File: src/rtl/count8_ctr.sv
// count8_ctr: WIDTH-bit up-counter with synchronous reset, parallel load and count enable.
// Define COUNT8_CTR_SATURATE_EN to make counting stop at all-ones instead of wrapping.
module count8_ctr #(
    parameter int               WIDTH   = 8,
    parameter logic [WIDTH-1:0] RST_VAL = '0
) (
    input  logic             clk,
    input  logic             res,
    input  logic             EN,
    input  logic             load,
    input  logic [WIDTH-1:0] CNT_In,
    output logic [WIDTH-1:0] CNT,
    output logic             TC
);
    logic             all_ones;
    logic [WIDTH-1:0] cnt_inc;
    assign all_ones = &CNT;
`ifdef COUNT8_CTR_SATURATE_EN
    assign cnt_inc = all_ones ? CNT : CNT + WIDTH'(1);
`else
    assign cnt_inc = CNT + WIDTH'(1);
`endif
    assign TC = all_ones & EN & ~load & ~res;
    always_ff @(posedge clk)
        if (res)       CNT <= RST_VAL;
        else if (load) CNT <= CNT_In;
        else if (EN)   CNT <= cnt_inc;
endmodule

File: config.mk
export PLATFORM = asap7
export DESIGN_NAME = count8_ctr
export DESIGN_NICKNAME = d
export VERILOG_FILES = /design/src/rtl/count8_ctr.sv
export SDC_FILE = /design/constraint.sdc
export NUM_CORES = 1
export LEC_CHECK = 0
export ABC_AREA = 1
export BUFFER_PORTS_ARGS = -buffer_cell BUFx2_ASAP7_75t_R
export CORE_UTILIZATION = 45
export CORNER = TC
export CTS_BUF_LIST = BUFx8_ASAP7_75t_R
export DETAILED_ROUTE_END_ITERATION = 8
export PLACE_DENSITY = 0.77
export SLEW_MARGIN = 25
export SYNTH_ARGS = -nofsm -noshare
export SYNTH_HDL_FRONTEND = slang
export SYNTH_SLANG_ARGS = --single-unit
File: constraint.sdc
# times in ps, capacitances in fF
create_clock -name clk -period 170 [get_ports clk]
set_input_delay 25.5 -clock clk [delete_from_list [all_inputs] [get_ports clk]]
set_output_delay 25.5 -clock clk [all_outputs]
set_load 0.5 [all_outputs]
File: asap7_excerpts/config.mk
# Some lines of asap7/config.mk
# The design's config.mk overrides what is set with ?=.
export DONT_USE_CELLS          = *x1p*_ASAP7* *xp*_ASAP7*
export DONT_USE_CELLS          += SDF* ICG*
export MIN_ROUTING_LAYER       ?= M2
export MIN_CLK_ROUTING_LAYER   ?= M4
export MAX_ROUTING_LAYER       ?= M7
File: asap7_excerpts/tech.lef
# Some lines of asap7/lef/asap7_tech_1x_201209.lef
LAYER M2
  TYPE ROUTING ;
  DIRECTION HORIZONTAL ;
  WIDTH 0.018 ;
  PITCH 0.045 0.036 ;
END M2
LAYER M3
  TYPE ROUTING ;
  DIRECTION VERTICAL ;
  PITCH 0.036 ;
  WIDTH 0.018 ;
END M3
LAYER M4
  TYPE ROUTING ;
  DIRECTION HORIZONTAL ;
  PITCH 0.048 ;
  WIDTH 0.024 ;
END M4
LAYER M5
  TYPE ROUTING ;
  DIRECTION VERTICAL ;
  PITCH 0.048 ;
  WIDTH 0.024 ;
END M5
LAYER M6
  TYPE ROUTING ;
  DIRECTION HORIZONTAL ;
  PITCH 0.064 ;
  WIDTH 0.032 ;
END M6
LAYER M7
  TYPE ROUTING ;
  DIRECTION VERTICAL ;
  PITCH 0.064 ;
  WIDTH 0.032 ;
  TYPE ROUTING ;
  DIRECTION VERTICAL ;
END M7
# Some lines of asap7/lef/asap7sc7p5t_28_R_1x_220121a.lef
SITE asap7sc7p5t
  CLASS CORE ;
  SIZE 0.054 BY 0.270 ;
END asap7sc7p5t
File: asap7_excerpts/setRC.tcl
# Some lines of asap7/setRC.tcl
# kohm/um and fF/um, for estimates until the routed wires are extracted.
set_layer_rc -layer M2 -resistance 4.62311E-02 -capacitance 1.84542E-01
set_layer_rc -layer M3 -resistance 3.63251E-02 -capacitance 1.53955E-01
set_layer_rc -layer M4 -resistance 2.03083E-02 -capacitance 1.89434E-01
set_layer_rc -layer M5 -resistance 1.93005E-02 -capacitance 1.71593E-01
set_layer_rc -layer M6 -resistance 1.18619E-02 -capacitance 1.76146E-01
set_layer_rc -layer M7 -resistance 1.25311E-02 -capacitance 1.47030E-01
set_wire_rc -signal -resistance 3.23151E-02 -capacitance 1.73323E-01
set_wire_rc -clock -resistance 5.13971E-02 -capacitance 1.44549E-01
File: asap7_excerpts/cells.lib
/* An excerpt, not the whole library; the values are those that the flow read. Cells: for some kinds
   of gate, the type with the most instances after synthesis of run 1. Some cells of the worst setup
   path after synthesis of run 1 are included. Some of that path's arcs have their delay table, with
   only the index points near the path's slews and loads. Units and nominal conditions, the same in
   each file, are given once. Everything else is left out. */
/* asap7/lib/NLDM/asap7sc7p5t_AO_RVT_TT_nldm_211120.lib.gz */
library (asap7sc7p5t_AO_RVT_TT_nldm_211120) {
  delay_model : table_lookup;
  capacitive_load_unit (1,ff);
  leakage_power_unit : "1pW";
  time_unit : "1ps";
  voltage_unit : "1V";
  nom_temperature : 25;
  nom_voltage : 0.7;
  operating_conditions (PVT_0P7V_25C) {
    process : 1;
    temperature : 25;
    voltage : 0.7;
  }
  cell (AOI21x1_ASAP7_75t_R) {
    area : 0.11664;
    leakage_power () {
      value : 126.959;
    }
    pin (Y) {
      direction : output;
      function : "(!A1 * !B) + (!A2 * !B)";
    }
    pin (A1) {
      direction : input;
      capacitance : 1.11252;
    }
    pin (A2) {
      direction : input;
      capacitance : 0.963289;
    }
    pin (B) {
      direction : input;
      capacitance : 1.13437;
    }
  }
}
/* asap7/lib/NLDM/asap7sc7p5t_INVBUF_RVT_TT_nldm_220122.lib.gz */
library (asap7sc7p5t_INVBUF_RVT_TT_nldm_211120) {
  cell (INVx1_ASAP7_75t_R) {
    area : 0.04374;
    leakage_power () {
      value : 51.1588;
    }
    pin (Y) {
      direction : output;
      function : "!A";
    }
    pin (A) {
      direction : input;
      capacitance : 0.619928;
    }
  }
}
/* asap7/lib/NLDM/asap7sc7p5t_SEQ_RVT_TT_nldm_220123.lib */
library (asap7sc7p5t_SEQ_RVT_TT_nldm_220123) {
  lu_table_template (delay_template_7x7) {
    variable_1 : input_net_transition;
    variable_2 : total_output_net_capacitance;
  }
  cell (DFFHQNx1_ASAP7_75t_R) {
    area : 0.2916;
    leakage_power () {
      value : 229.737;
    }
    pin (QN) {
      direction : output;
      function : "IQN";
      timing () {
        related_pin : "CLK";
        timing_sense : non_unate;
        timing_type : rising_edge;
        cell_fall (delay_template_7x7) {
          index_1 ("5, 10");
          index_2 ("1.44, 2.88, 5.76");
          values ( \
            "50.6291, 58.9449, 71.3712", \
            "52.3665, 60.6831, 73.1098" \
          );
        }
      }
    }
    pin (CLK) {
      direction : input;
      capacitance : 0.474736;
    }
    pin (D) {
      direction : input;
      capacitance : 0.558822;
    }
    ff (IQN,IQNN) {
      clocked_on : "CLK";
      next_state : "!D";
    }
  }
}
/* asap7/lib/NLDM/asap7sc7p5t_SIMPLE_RVT_TT_nldm_211120.lib.gz */
library (asap7sc7p5t_SIMPLE_RVT_TT_nldm_211120) {
  lu_table_template (delay_template_7x7_x1) {
    variable_1 : input_net_transition;
    variable_2 : total_output_net_capacitance;
  }
  cell (AND2x2_ASAP7_75t_R) {
    area : 0.08748;
    pin (Y) {
      direction : output;
      function : "(A * B)";
      timing () {
        related_pin : "A";
        timing_sense : positive_unate;
        timing_type : combinational;
        cell_rise (delay_template_7x7_x1) {
          index_1 ("20, 40");
          index_2 ("1.44, 2.88");
          values ( \
            "23.1758, 26.7769", \
            "27.0086, 30.6699" \
          );
        }
      }
      timing () {
        related_pin : "B";
        timing_sense : positive_unate;
        timing_type : combinational;
        cell_rise (delay_template_7x7_x1) {
          index_1 ("5, 10, 20");
          index_2 ("1.44, 2.88");
          values ( \
            "19.3874, 22.9997", \
            "21.042, 24.6474", \
            "24.0901, 27.6689" \
          );
        }
      }
    }
    pin (A) {
      direction : input;
      capacitance : 0.483326;
    }
    pin (B) {
      direction : input;
      capacitance : 0.526322;
    }
  }
  cell (AND3x2_ASAP7_75t_R) {
    area : 0.10206;
    pin (Y) {
      direction : output;
      function : "(A * B * C)";
      timing () {
        related_pin : "A";
        timing_sense : positive_unate;
        timing_type : combinational;
        cell_rise (delay_template_7x7_x1) {
          index_1 ("10, 20");
          index_2 ("1.44, 2.88");
          values ( \
            "28.2226, 32.5626", \
            "31.0709, 35.2807" \
          );
        }
      }
    }
    pin (A) {
      direction : input;
      capacitance : 0.590458;
    }
    pin (B) {
      direction : input;
      capacitance : 0.550805;
    }
    pin (C) {
      direction : input;
      capacitance : 0.584114;
    }
  }
  cell (NOR2x1_ASAP7_75t_R) {
    area : 0.08748;
    leakage_power () {
      value : 82.0628;
    }
    pin (Y) {
      direction : output;
      function : "(!A * !B)";
    }
    pin (A) {
      direction : input;
      capacitance : 1.00136;
    }
    pin (B) {
      direction : input;
      capacitance : 1.01718;
    }
  }
  cell (NOR2x2_ASAP7_75t_R) {
    area : 0.1458;
    pin (Y) {
      direction : output;
      function : "(!A * !B)";
      timing () {
        related_pin : "A";
        timing_sense : negative_unate;
        timing_type : combinational;
        cell_rise (delay_template_7x7_x1) {
          index_1 ("20, 40, 80");
          index_2 ("1.44, 2.88");
          values ( \
            "13.3093, 16.5588", \
            "16.4824, 20.3832", \
            "20.5685, 25.7308" \
          );
        }
      }
    }
    pin (A) {
      direction : input;
      capacitance : 1.93079;
    }
    pin (B) {
      direction : input;
      capacitance : 2.05083;
    }
  }
}
# After elaboration in Yosys (flattened, before gate mapping)
# Index checks and enable logic that the tools add are counted.
word_totals:
  register_bits: 8
  out_inout_bits: 9
  input_bits: 12
  word_cells: 11
classes:
  n_mux: 2
  add_sub_neg: 1
  bitwise: 5
  reduce_logical: 2
op_table:
  columns: ["operator", "n"]
  rows:
  - ["8-bit two-way mux", 2]
  - ["8-bit by 1-bit adder with 8-bit output, second input constant", 1]
  - ["8-bit AND reduction", 1]
  - ["1-bit bitwise AND", 3]
  - ["1-bit NOT", 2]
  - ["2-bit nonzero test", 1]

# Depth between registers and ports, before layout
# Gate-level depths: netlist of run 1.
logic_depth:
  ltp_word: 4
  ltp_mapped: 6
  mapped_depth_nobuf: 5

# Least setup slack after synthesis of run 1
# OpenSTA, ideal clock, no wires.
synth_path:
  path_kind: "register to output"
  startpoint: "register CNT[4]"
  endpoint: "output port TC"
  n_path_buf: 0
  t_arrival_ps: 160.7
  setup_slack_ps: -16.2
  path_stages_with_launch: 5
  required_ps: 144.5
  path_cell_list: "DFFHQNx1 -> NOR2x2 -> AND2x2 -> AND2x2 -> AND3x2"
synth_via:
  elab_chain_len: 4
synth_lines:
  columns: ["item", "line_no", "source"]
  rows:
  - ["start: declaration", "12", "output logic [WIDTH-1:0] CNT,"]
  - ["start signal: assignment", "26", "else if (load) CNT <= CNT_In;"]
  - ["start signal: assignment", "27", "else if (EN) CNT <= cnt_inc;"]
  - ["8-bit AND reduction", "17", "assign all_ones = &CNT;"]
  - ["1-bit bitwise AND (3 in a row)", "23", "assign TC = all_ones & EN & ~load & ~res;"]
  - ["end: declaration", "13", "output logic TC"]
# Every way passes these cells.

# Worst setup path after layout of run 1
# Same ends and word-level chain as after synthesis.

# Cells and area after synthesis of run 1, for the excerpt's cell types
synth_cells_by_type:
  columns: ["lib_cell", "n", "total_area_um2"]
  rows:
  - ["AOI21x1", 11, 1.283]
  - ["INVx1", 9, 0.394]
  - ["DFFHQNx1", 8, 2.333]
  - ["NOR2x1", 7, 0.612]
  - ["AND2x2", 5, 0.437]
  - ["NOR2x2", 3, 0.437]
  - ["AND3x2", 1, 0.102]
  - ["types not in the excerpt (15)", 28, 3.339]
  - ["total", 72, 8.938]

# Worst setup path after synthesis of run 1, arc by arc
# OpenSTA, ideal clock, no wires.
synth_path_start:
  path_kind: "register to output"
  launch_clock_arrival_ps: 0.0
synth_arcs:
  columns: ["lib_cell", "arc", "edge_in_out", "input_slew_ps", "load_cap_fF", "cell_delay_ps"]
  rows:
  - ["DFFHQNx1", "CLK -> QN", "rise -> fall", 0.0, 4.78, 65.4]
  - ["NOR2x2", "A -> Y", "fall -> rise", 46.9, 2.20, 19.4]
  - ["AND2x2", "A -> Y", "rise -> rise", 22.7, 2.48, 26.3]
  - ["AND2x2", "B -> Y", "rise -> rise", 16.3, 1.58, 23.3]
  - ["AND3x2", "A -> Y", "rise -> rise", 13.1, 0.50, 26.3]
synth_capture:
  t_arrival_ps: 160.7
  required_ps: 144.5
  setup_slack_ps: -16.2

==> qor.log, run 1 <==
qor: run_status.status finished, violations left
qor: run_status.violations negative setup slack
qor: synth.postSynthNetCount 84
qor: sta.final.period_utilization 1.34
qor: clocking.clock_tree.buffer_depth 2
qor: drt.firstDrtPassIters 2
qor: place.placedInstanceArea 12.8 sq um
qor: final_layout.insertedDiodeCount 0
qor: floorplanning.dieWidth 6.46 um
qor: drt.drt_iter0_drc 6
qor: synth.synth_area 8.94 sq um
qor: sta.max_slew_margin 0.873
qor: final_layout.layout_common_cells BUFx3_ASAP7_75t_R (36), BUFx2_ASAP7_75t_R (12), AOI21x1_ASAP7_75t_R (11)
qor: sta.max_clock_freq 4400 MHz
qor: sta.report.final.slew_viol_count 0
qor: final_layout.postLayoutCellArea 15.5 sq um
qor: floorplanning.floorplan.die.height 6.46 um
qor: sta.worst_clock_skew 0.824 ps
qor: global_route.grt_pass1_wl 384 um
qor: final_layout.area_delta_synth_final 73.1%
qor: drt.postRouteAntennaNets 0
qor: sta.setup_tns_final -268 ps
qor: power.worst_ir_drop_vdd 6.88 mV
qor: floorplanning.rows 16
qor: final_layout.final_net_count 142
qor: drt.drc 0
qor: sta.rsz0062_at_grt true
qor: final_layout.largest_reg_flops 8
qor: global_route.grt_start_max_net_pins 8
qor: sta.final_hold_viol_count 0
qor: critical_path.critical_path.startpoint_type flip-flop
qor: final_layout.ff_latch_area 2.33 sq um
qor: run.max_cap_viol_count 0
qor: sta.finalSetupViolCount 16
qor: clocking.tritoncts.num_buffers 3
qor: floorplanning.start_util 0.467
qor: place.gp_congestion 0.458
qor: sta.final_period_minus_worst_setup_slack 228 ps
qor: drt.totalWireLength 238 um
qor: synth.ys_types 22
qor: sta.timing_worst_slew_pin_value 40.6 ps
qor: power.leakage 16.5 nW
qor: drt.routed_wire_length_per_instance 1.49 um
qor: final_layout.number_of_filler_instances_in_the_final_layout 95
qor: floorplanning.core_area 19.1 sq um
qor: final_layout.multi_input_comb_area 5.83 sq um
qor: final_layout.postLayoutCoreUtil 0.809
qor: place.placement.io_buffers 20
qor: final_layout.largest_registers CNT: 8 flops
qor: final_layout.max_flop_register CNT
qor: final_layout.layout-drive-gt1-share 0.633
qor: critical_path.worst-endpoint-required 145 ps
qor: power.power.density_cell_area 13400 mW/mm^2
qor: synth.synth_area_per_cell 0.124 sq um
qor: clocking.clock_tree.root_cell BUFx8_ASAP7_75t_R
qor: sta.fin_ws -57.5 ps
qor: floorplanning.die_area 41.7 sq um
qor: synth.ys_seq_area_frac 0.261
qor: clocking.clkSlewWorstSetupHoldPaths 10 ps
qor: synth.ys_warn_count 1
qor: global_route.groute.usage.overall 0.0735
qor: final_layout.mostFrequentLayoutCell BUFx3_ASAP7_75t_R
qor: clocking.htree_num_levels 1
qor: global_route.grt_pass1_vias 857
qor: floorplanning.ios 21
qor: drt.vias 872
qor: synth.netlist_instances 72
qor: synth.ys_seq_elements 8
qor: synth.synth_area_leaders DFFHQNx1_ASAP7_75t_R (26%), AOI21x1_ASAP7_75t_R (14%), AOI22x1_ASAP7_75t_R (9.8%), NOR2x1_ASAP7_75t_R (6.9%), AND2x2_ASAP7_75t_R (4.9%)
qor: global_route.overflow 0
qor: clocking.clk_latency 41 ps
qor: clocking.tritoncts done
qor: critical_path.arrival_time_of_data_at_the_critical_path_endpoint 202 ps
qor: critical_path.timing_worst_setup_path_type flip-flop to output pin
qor: critical_path.critPathCaptureType output pin
qor: min_path.timing.hold.worst.class input port to flip-flop
qor: place.pre_cts_ws -13.4 ps
qor: place.place_hpwl 158 um
qor: synth.synth_top_cell_by_area DFFHQNx1_ASAP7_75t_R
qor: drt.avgViaCountPerCell 5.45
qor: clocking.clock_sinks 8
qor: critical_path.worstPathMaxFanout 2
qor: synth.synth_largest_type_area_fraction 0.261
## worst max-delay path, stage by stage (launching register included)
cell,delay (ps)
DFFHQNx1_ASAP7_75t_R,62
NOR2x2_ASAP7_75t_R,17
AND2x4_ASAP7_75t_R,21
AND2x4_ASAP7_75t_R,18
AND3x2_ASAP7_75t_R,26
BUFx3_ASAP7_75t_R,16
## per-layer routing
metal	track usage	wire length, um	vias to the layer above
M1	-	-	350
M2	0.162	94	468
M3	0.145	112	43
M4	0.0260	20	11
M5	0.0266	10	0
M6	0	0	0
M7	0	0	-
## repair_timing
action | in CTS | in global routing
hold buffers | 0 | 0
setup buffers | 15 | 4
endpoints found under the setup margin | 14 | 16
gates resized for setup | 27 | 1
pin swaps | 8 | 2
gates cloned | 0 | 0
## final cells by class
type,count,share of cell area
clock buffers,3,0.0339
inverters,12,0.0518
multi-input cells,50,0.377
flip-flops and latches,8,0.151
well taps,32,0.0603
repair buffers,55,0.326
## per-stage QoR
step           cells  hold slack (ps)  total power [mW]
2_1_floorplan     72             34.0            0.0915
3_3_place_gp     141             52.3             0.109
3_5_place_dp     141             53.2             0.110
4_1_cts          158             8.42             0.205
5_1_grt          160             8.73             0.212
6_report         160             8.30             0.207
## logic make-up (layout without fill, tap and decap cells)
family / after synthesis / after routing / synth area share
simple gates: 26 / 26 / 0.305
buf+inv: 14 / 70 / 0.108
flops: 8 / 8 / 0.261
compound gates: 24 / 24 / 0.326
## worst paths after layout
check / startpoint / end / slack [ps] / cells after the start
setup / recovery: CNT[4] / TC / -58 / 5
hold / removal: CNT_In[3] / CNT[3] / 8 / 3
setup reg to reg: CNT[0] / CNT[4] / -26 / 7
hold reg to reg: CNT[7] / CNT[7] / 83 / 3
## power by group
group          switching [mW]  total, mW  internal (mW)
clock network          0.0217     0.0813         0.0596
registers             0.00317     0.0633         0.0601
logic                  0.0280     0.0623         0.0343
total                  0.0529      0.207          0.154
## cell usage after synthesis, drive strengths merged
cell type  instances
INV               12
AOI21             11
NOR2              10
DFFHQN             8
AOI22              6
NAND2              6
AND2               5
OAI21              3
AO21               2
BUF                2
OR3                2
AND3               1
AO22               1
NAND3              1
NOR3               1
OA21               1
No activity file was read; power rests on OpenSTA's default activity.
==> run 2, diff against run 1 <==
--- a/config.mk
+++ b/config.mk
@@ -9,7 +9,6 @@
 export BUFFER_PORTS_ARGS = -buffer_cell BUFx2_ASAP7_75t_R
 export CORE_UTILIZATION = 45
 export CORNER = TC
-export CTS_BUF_LIST = BUFx8_ASAP7_75t_R
 export DETAILED_ROUTE_END_ITERATION = 8
 export PLACE_DENSITY = 0.77
 export SLEW_MARGIN = 25
==> run 2 against run 1 <==
  * The flow still finishes with violations (negative setup slack)
  * Cell count grew 1.3%
  * Maximum frequency grew 1.7%
  * Power shrank 20%
  * First-iteration DRC count shrank 83%
  * Routed wire length shrank 3.8%
  * Register-to-register slack lost 3 ps
  * Global-route usage shrank 0.45 points
  * Sequential share of layout area grew 0.13 points
==> qor.log, run 2 (synthesis gave the netlist of run 1 again) <==
qor: run_status.status finished, violations left [unchanged]
qor: floorplanning.floorplan.die.height 6.46 um [unchanged]
qor: sta.max_clock_freq 4470 MHz [was 4400 MHz]
qor: clocking.tritoncts done [unchanged]
qor: critical_path.worst-endpoint-required 145 ps [about the same]
qor: sta.setup_tns_final -293 ps [was -268 ps]
qor: clocking.postCtsHoldBufs 0 [unchanged]
qor: clocking.clkSlewWorstSetupHoldPaths 17 ps [was 10 ps]
qor: drt.routed_wire_length_per_instance 1.41 um [was 1.49 um]
qor: clocking.tritoncts.num_buffers 3 [unchanged]
qor: clocking.clk_latency 38 ps [was 41 ps]
qor: drt.totalWireLength 229 um [was 238 um]
qor: power.p_clk_frac 0.232 [was 0.393]
qor: clocking.htree_num_levels 1 [unchanged]
qor: drt.drc 0 [unchanged]
qor: global_route.grt_pass1_wl 364 um [was 384 um]
qor: place.placedInstanceArea 12.8 sq um [unchanged]
qor: drt.postRouteAntennaNets 0 [unchanged]
qor: drt.vias 889 [was 872]
qor: final_layout.ff_latch_area 2.33 sq um [unchanged]
qor: power.power.switching 0.0517 mW [was 0.0529 mW]
qor: sta.final.period_utilization 1.32 [was 1.34]
qor: final_layout.max_flop_register CNT [unchanged]
qor: final_layout.mostFrequentLayoutCell BUFx3_ASAP7_75t_R [unchanged]
qor: critical_path.timing_worst_setup_path_type flip-flop to output pin [unchanged]
qor: critical_path.r2r_cells 6 [was 7]
qor: power.p_int 0.114 mW [was 0.154 mW]
qor: sta.max_slew_margin 0.876 [was 0.873]
qor: floorplanning.start_util 0.467 [unchanged]
qor: sta.final_hold_viol_count 0 [unchanged]
qor: sta.report.final.slew_viol_count 0 [unchanged]
qor: sta.final_period_minus_worst_setup_slack 224 ps [was 228 ps]
qor: power.worst_ir_drop_vdd 6.08 mV [was 6.88 mV]
qor: critical_path.arrival_time_of_data_at_the_critical_path_endpoint 198 ps [was 202 ps]
qor: global_route.grt_pass1_vias 888 [was 857]
qor: floorplanning.core_area 19.1 sq um [unchanged]
qor: floorplanning.rows 16 [unchanged]
qor: power.pwr-share-seq 0.380 [was 0.306]
qor: final_layout.largest_reg_flops 8 [unchanged]
qor: drt.firstDrtPassIters 2 [unchanged]
qor: run_status.violations negative setup slack [unchanged]
qor: sta.finalSetupViolCount 16 [unchanged]
qor: clocking.clock_tree.root_cell BUFx2_ASAP7_75t_R [was BUFx8_ASAP7_75t_R]
qor: sta.rsz0062_at_grt true [unchanged]
qor: place.gp_congestion 0.458 [unchanged]
qor: final_layout.number_of_filler_instances_in_the_final_layout 95 [unchanged]
qor: critical_path.worst_path_largest_cell_delay 62 ps [about the same]
qor: sta.holdWs 9.44 ps [was 8.30 ps]
qor: min_path.hold_critical_path_depth 3 [unchanged]
qor: final_layout.insertedDiodeCount 0 [unchanged]
qor: sta.timing_worst_slew_pin_value 39.7 ps [was 40.6 ps]
qor: final_layout.layout_common_cells BUFx3_ASAP7_75t_R (37), BUFx2_ASAP7_75t_R (15), AOI21x1_ASAP7_75t_R (11) [was BUFx3_ASAP7_75t_R (36), BUFx2_ASAP7_75t_R (12), AOI21x1_ASAP7_75t_R (11)]
qor: critical_path.crit_path_frequent_cell AND2x4_ASAP7_75t_R [unchanged]
qor: sta.worst_clock_skew 1.79 ps [was 0.824 ps]
qor: critical_path.critical_path.startpoint_type flip-flop [unchanged]
qor: final_layout.final_net_count 144 [was 142]
qor: final_layout.largest_registers CNT: 8 flops [unchanged]
qor: global_route.grt_start_max_net_pins 8 [unchanged]
qor: floorplanning.ios 21 [unchanged]
qor: min_path.timing.hold.worst.class input port to flip-flop [unchanged]
qor: final_layout.multi_input_comb_area 5.77 sq um [was 5.83 sq um]
qor: critical_path.worstPathMaxFanout 2 [unchanged]
qor: final_layout.postLayoutCellArea 15.3 sq um [was 15.5 sq um]
qor: place.placement.io_buffers 20 [unchanged]
qor: power.leakage 16.4 nW [was 16.5 nW]
qor: final_layout.area_delta_synth_final 71.6% [was 73.1%]
qor: final_layout.layout-drive-gt1-share 0.631 [was 0.633]
qor: run.max_cap_viol_count 0 [unchanged]
qor: global_route.overflow 0 [unchanged]
qor: drt.dr_wl_m4 26 um [was 20 um]
qor: critical_path.timing.critical_path.cells NOR2x2 -> AND2x4 -> AND2x4 -> AND3x2 -> BUFx3 [unchanged]
qor: power.power.density_cell_area 10800 mW/mm^2 [was 13400 mW/mm^2]
qor: drt.routedLengthm2 84 um [was 94 um]
qor: floorplanning.die_area 41.7 sq um [unchanged]
qor: drt.avgViaCountPerCell 5.49 [was 5.45]
qor: final_layout.postLayoutCoreUtil 0.802 [was 0.809]
qor: clocking.clock_sinks 8 [unchanged]
qor: sta.fin_ws -53.6 ps [was -57.5 ps]
qor: place.place_hpwl 158 um [unchanged]
qor: clocking.clock_tree.buffer_depth 2 [unchanged]
qor: floorplanning.dieWidth 6.46 um [unchanged]
qor: drt.drt_iter0_drc 1 [was 6]
qor: critical_path.critPathSlowestCell DFFHQNx1_ASAP7_75t_R [unchanged]
qor: critical_path.critPathCaptureType output pin [unchanged]
qor: global_route.groute.usage.overall 0.0690 [was 0.0735]
qor: drt.m3RoutedLength 104 um [was 112 um]
qor: power.power.switching_fraction 0.313 [was 0.256]
qor: power.share_comb_of_total_power 0.388 [was 0.301]
==> run 2: final timing paths <==
| kind | from | end | slack (ps) |
|---|---|---|---|
| max reg2reg | CNT[0] | CNT[1] | -29 |
| min reg2reg | CNT[7] | CNT[7] | 82 |
| min | CNT_In[3] | CNT[3] | 9 |
| max | CNT[5] | TC | -54 |
==> run 2: critical path: cells and delay by family (launching register included) <==
family / cells / cell delay [ps]
buf+inv: 1 / 16
simple gates: 4 / 81
flops: 1 / 62
==> run 2: area by class of cell <==
class | instances | share of cell area
tap | 32 | 0.0608
sequential | 8 | 0.152
inverter | 12 | 0.0523
clock buffer | 3 | 0.0143
timing repair buffer | 57 | 0.344
multi-input combinational | 50 | 0.376
==> run 2: layer usage <==
metal,share of wire,GRT usage,vias to the layer above
M3,0.45,0.137,66
M7,0,0,-
M2,0.37,0.143,455
M1,-,-,354
M6,0,0,0
M5,0.057,0.0369,0
M4,0.11,0.0210,14
==> run 2: timing repair <==
item	CTS	global route
gates resized for setup	25	3
endpoints found under the setup margin	14	16
gates cloned	0	0
pin swaps	9	2
setup buffers	16	4
==> run 2: power groups by stage <==
stage                     logic (mW)  clock network (mW)  registers [mW]
after floorplan               0.0253                   0          0.0661
after global placement        0.0436                   0          0.0654
after detailed placement      0.0441                   0          0.0655
after CTS                     0.0609              0.0376          0.0628
after global routing          0.0665              0.0400          0.0629
final                         0.0641              0.0382          0.0628
==> run 2: through the flow <==
stage | instances | total power [mW] | setup slack (ps)
CTS | 159 | 0.161 | -53.1
floorplan | 72 | 0.0915 | -11.9
finish | 162 | 0.165 | -53.6
global placement | 141 | 0.109 | -12.5
detailed placement | 141 | 0.110 | -13.4
global route | 162 | 0.169 | -59.6
==> run 3, diff against run 2 <==
==> constraint.sdc (replaced) <==
# times in ps, capacitances in fF
create_clock -name clk -period 180 [get_ports clk]
set_input_delay 27 -clock clk [delete_from_list [all_inputs] [get_ports clk]]
set_output_delay 27 -clock clk [all_outputs]
set_load 0.5 [all_outputs]
==> run 3 against run 2 <==
  * Clock-buffer cell count stayed put
  * Combinational power is 8.0% lower
  * Via count is 1.7% higher
  * Critical path type unchanged
  * Die area stayed put
  * The run still ends with negative setup slack unresolved
  * Clock skew is 0.31 ps higher
==> qor.log, run 3 (synthesis gave the netlist of run 1 again) <==
qor: sta.report.final.slew_viol_count 0 [unchanged]
qor: drt.routed_wire_length_per_instance 1.49 um [was 1.41 um]
qor: floorplanning.floorplan.die.height 6.46 um [unchanged]
qor: drt.drt_iter0_drc 0 [was 1]
qor: power.p_clk_frac 0.235 [was 0.232]
qor: critical_path.timing_worst_setup_path_type flip-flop to output pin [unchanged]
qor: power.worst_ir_drop_vdd 3.82 mV [was 6.08 mV]
qor: critical_path.path_depth 5 [unchanged]
qor: clocking.tritoncts done [unchanged]
qor: final_layout.layout_common_cells BUFx3_ASAP7_75t_R (31), BUFx2_ASAP7_75t_R (17), AOI21x1_ASAP7_75t_R (11) [was BUFx3_ASAP7_75t_R (37), BUFx2_ASAP7_75t_R (15), AOI21x1_ASAP7_75t_R (11)]
qor: final_layout.layout-drive-gt1-share 0.619 [was 0.631]
qor: critical_path.arrival_time_of_data_at_the_critical_path_endpoint 200 ps [was 198 ps]
qor: sta.final_hold_viol_count 0 [unchanged]
qor: critical_path.worst_path_largest_cell_delay 59 ps [was 62 ps]
qor: sta.setup_tns_final -180 ps [was -293 ps]
qor: drt.postRouteAntennaNets 0 [unchanged]
qor: global_route.grt_start_max_net_pins 8 [unchanged]
qor: power.pwr-share-seq 0.383 [was 0.380]
qor: critical_path.r2r_cells 7 [was 6]
qor: final_layout.insertedDiodeCount 0 [unchanged]
qor: power.share_comb_of_total_power 0.382 [was 0.388]
qor: final_layout.final_cell_count_no_fill 158 [was 162]
qor: critical_path.worstPathBufferInverterCount 1 [unchanged]
qor: sta.finalSetupViolCount 11 [was 16]
qor: min_path.hold_critical_path_depth 3 [unchanged]
qor: sta.max_clock_freq 4410 MHz
qor: power.power.density_cell_area 10300 mW/mm^2 [was 10800 mW/mm^2]
qor: sta.final_period_minus_worst_setup_slack 227 ps
qor: min_path.timing.hold.worst.class input port to flip-flop [unchanged]
qor: run_status.status finished, violations left [unchanged]
qor: final_layout.area_delta_synth_final 67.5% [was 71.6%]
qor: final_layout.largest_registers CNT: 8 flops [unchanged]
qor: clocking.clock_tree.buffer_depth 2 [unchanged]
qor: place.gp_congestion 0.458 [about the same]
qor: drt.totalWireLength 236 um [was 229 um]
qor: sta.final.period_utilization 1.26
qor: global_route.overflow 0 [unchanged]
qor: drt.avgViaCountPerCell 5.72 [was 5.49]
qor: critical_path.critical_path.startpoint_type flip-flop [unchanged]
qor: critical_path.worst-endpoint-required 153 ps [was 145 ps]
qor: critical_path.critPathCaptureType output pin [unchanged]
qor: floorplanning.core_area 19.1 sq um [unchanged]
qor: power.power.switching_fraction 0.317 [was 0.313]
qor: power.leakage 15.7 nW [was 16.4 nW]
qor: critical_path.worst_path_dominant_cell_family simple AND/OR/NAND/NOR gates [unchanged]
qor: floorplanning.die_area 41.7 sq um [unchanged]
qor: sta.rsz0062_at_grt true [unchanged]
qor: drt.firstDrtPassIters 1 [was 2]
qor: clocking.postCtsHoldBufs 0 [unchanged]
qor: critical_path.critPathSlowestCell DFFHQNx1_ASAP7_75t_R [unchanged]
qor: power.p_int 0.106 mW [was 0.114 mW]
qor: power.power.switching 0.0490 mW [was 0.0517 mW]
qor: sta.fin_ws -46.5 ps [was -53.6 ps]
qor: run_status.violations negative setup slack [unchanged]
qor: floorplanning.rows 16 [unchanged]
qor: run.max_cap_viol_count 0 [unchanged]
qor: clocking.clkSlewWorstSetupHoldPaths 17 ps [about the same]
qor: clocking.clk_latency 38 ps [about the same]
qor: clocking.tritoncts.num_buffers 3 [unchanged]
qor: final_layout.final_net_count 140 [was 144]
qor: clocking.clock_sinks 8 [unchanged]
qor: place.place_hpwl 151 um [was 158 um]
qor: global_route.grt_pass1_vias 865 [was 888]
qor: place.placement.io_buffers 20 [unchanged]
qor: floorplanning.ios 21 [unchanged]
qor: drt.drc 0 [unchanged]
qor: drt.vias 904 [was 889]
qor: clocking.htree_num_levels 1 [unchanged]
qor: final_layout.mostFrequentLayoutCell BUFx3_ASAP7_75t_R [unchanged]
qor: power.fin_total_pwr 0.155 mW [was 0.165 mW]
qor: final_layout.max_flop_register CNT [unchanged]
qor: sta.max_slew_margin 0.868 [was 0.876]
qor: floorplanning.start_util 0.467 [unchanged]
qor: clocking.clock_tree.root_cell BUFx2_ASAP7_75t_R [unchanged]
qor: global_route.groute.usage.overall 0.0740 [was 0.0690]
qor: global_route.grt_pass1_wl 380 um [was 364 um]
qor: sta.timing_worst_slew_pin_value 42.1 ps [was 39.7 ps]
qor: final_layout.largest_reg_flops 8 [unchanged]
qor: critical_path.crit_path_frequent_cell AND2x4_ASAP7_75t_R [unchanged]
qor: critical_path.timing.critical_path.cells NOR2x1 -> AND2x4 -> AND2x4 -> AND3x2 -> BUFx3 [was NOR2x2 -> AND2x4 -> AND2x4 -> AND3x2 -> BUFx3]
qor: sta.worst_clock_skew 2.10 ps [was 1.79 ps]
qor: place.post-place-cells 139 [was 141]
qor: critical_path.worstPathMaxFanout 2 [unchanged]
qor: floorplanning.dieWidth 6.46 um [unchanged]
run 3: cell types whose count changed in the layout (fill, tap and decap cells not counted), sizes merged:
cell | before | now
BUF | 60 | 56
run 3: area by class of cell:
type | instances | area (sq um)
fill | 91 | 4.16
tap | 32 | 0.933
inverter | 12 | 0.816
clock buffer | 3 | 0.219
sequential | 8 | 2.33
multi-input combinational | 50 | 5.77
timing repair buffer | 53 | 4.90
run 3: worst paths after layout:
path	slack (ps)	startpoint	end
worst max-delay path	-47	CNT[6]	TC
worst min-delay path	11	CNT_In[1]	CNT[1]
worst max register to register	-22	CNT[0]	CNT[6]
worst min register to register	81	CNT[7]	CNT[7]
run 3: worst min-delay path, stage by stage:
cell and delay [ps]:
BUFx2_ASAP7_75t_R 16, AOI22x1_ASAP7_75t_R 10, AOI21x1_ASAP7_75t_R 9
run 3: power groups by stage:
stage,Combinational (mW),Sequential (mW),Clock (mW)
2_1_floorplan,0.0239,0.0625,0
3_3_place_gp,0.0399,0.0618,0
3_5_place_dp,0.0403,0.0618,0
4_1_cts,0.0547,0.0592,0.0362
5_1_grt,0.0611,0.0593,0.0383
6_report,0.0590,0.0593,0.0364
run 3: routing by layer:
layer	wire [um]	vias up	global-route usage
M5	12	0	0.0400
M7	0	-	0
M4	29	13	0.0320
M6	0	0	0
M2	74	479	0.135
M1	-	346	-
M3	120	66	0.155
run 3: repair_timing:
action,in CTS,in global routing
resized for setup,20,7
setup buffers,14,2
pin swaps,2,4
endpoints found under the hold margin,0,0
endpoints found under the setup margin,7,15
run 3: metrics by stage:
step	utilization	hold WS (ps)	worst slack, ps	area (sq um)
finish	0.783	10.9	-46.5	15.0
global route	0.783	11.0	-51.2	15.0
CTS	0.761	10.3	-46.4	14.6
detailed placement	0.659	54.2	-3.85	12.6
global placement	0.659	54.0	-2.07	12.6
floorplan	-	35.5	-3.39	9.05
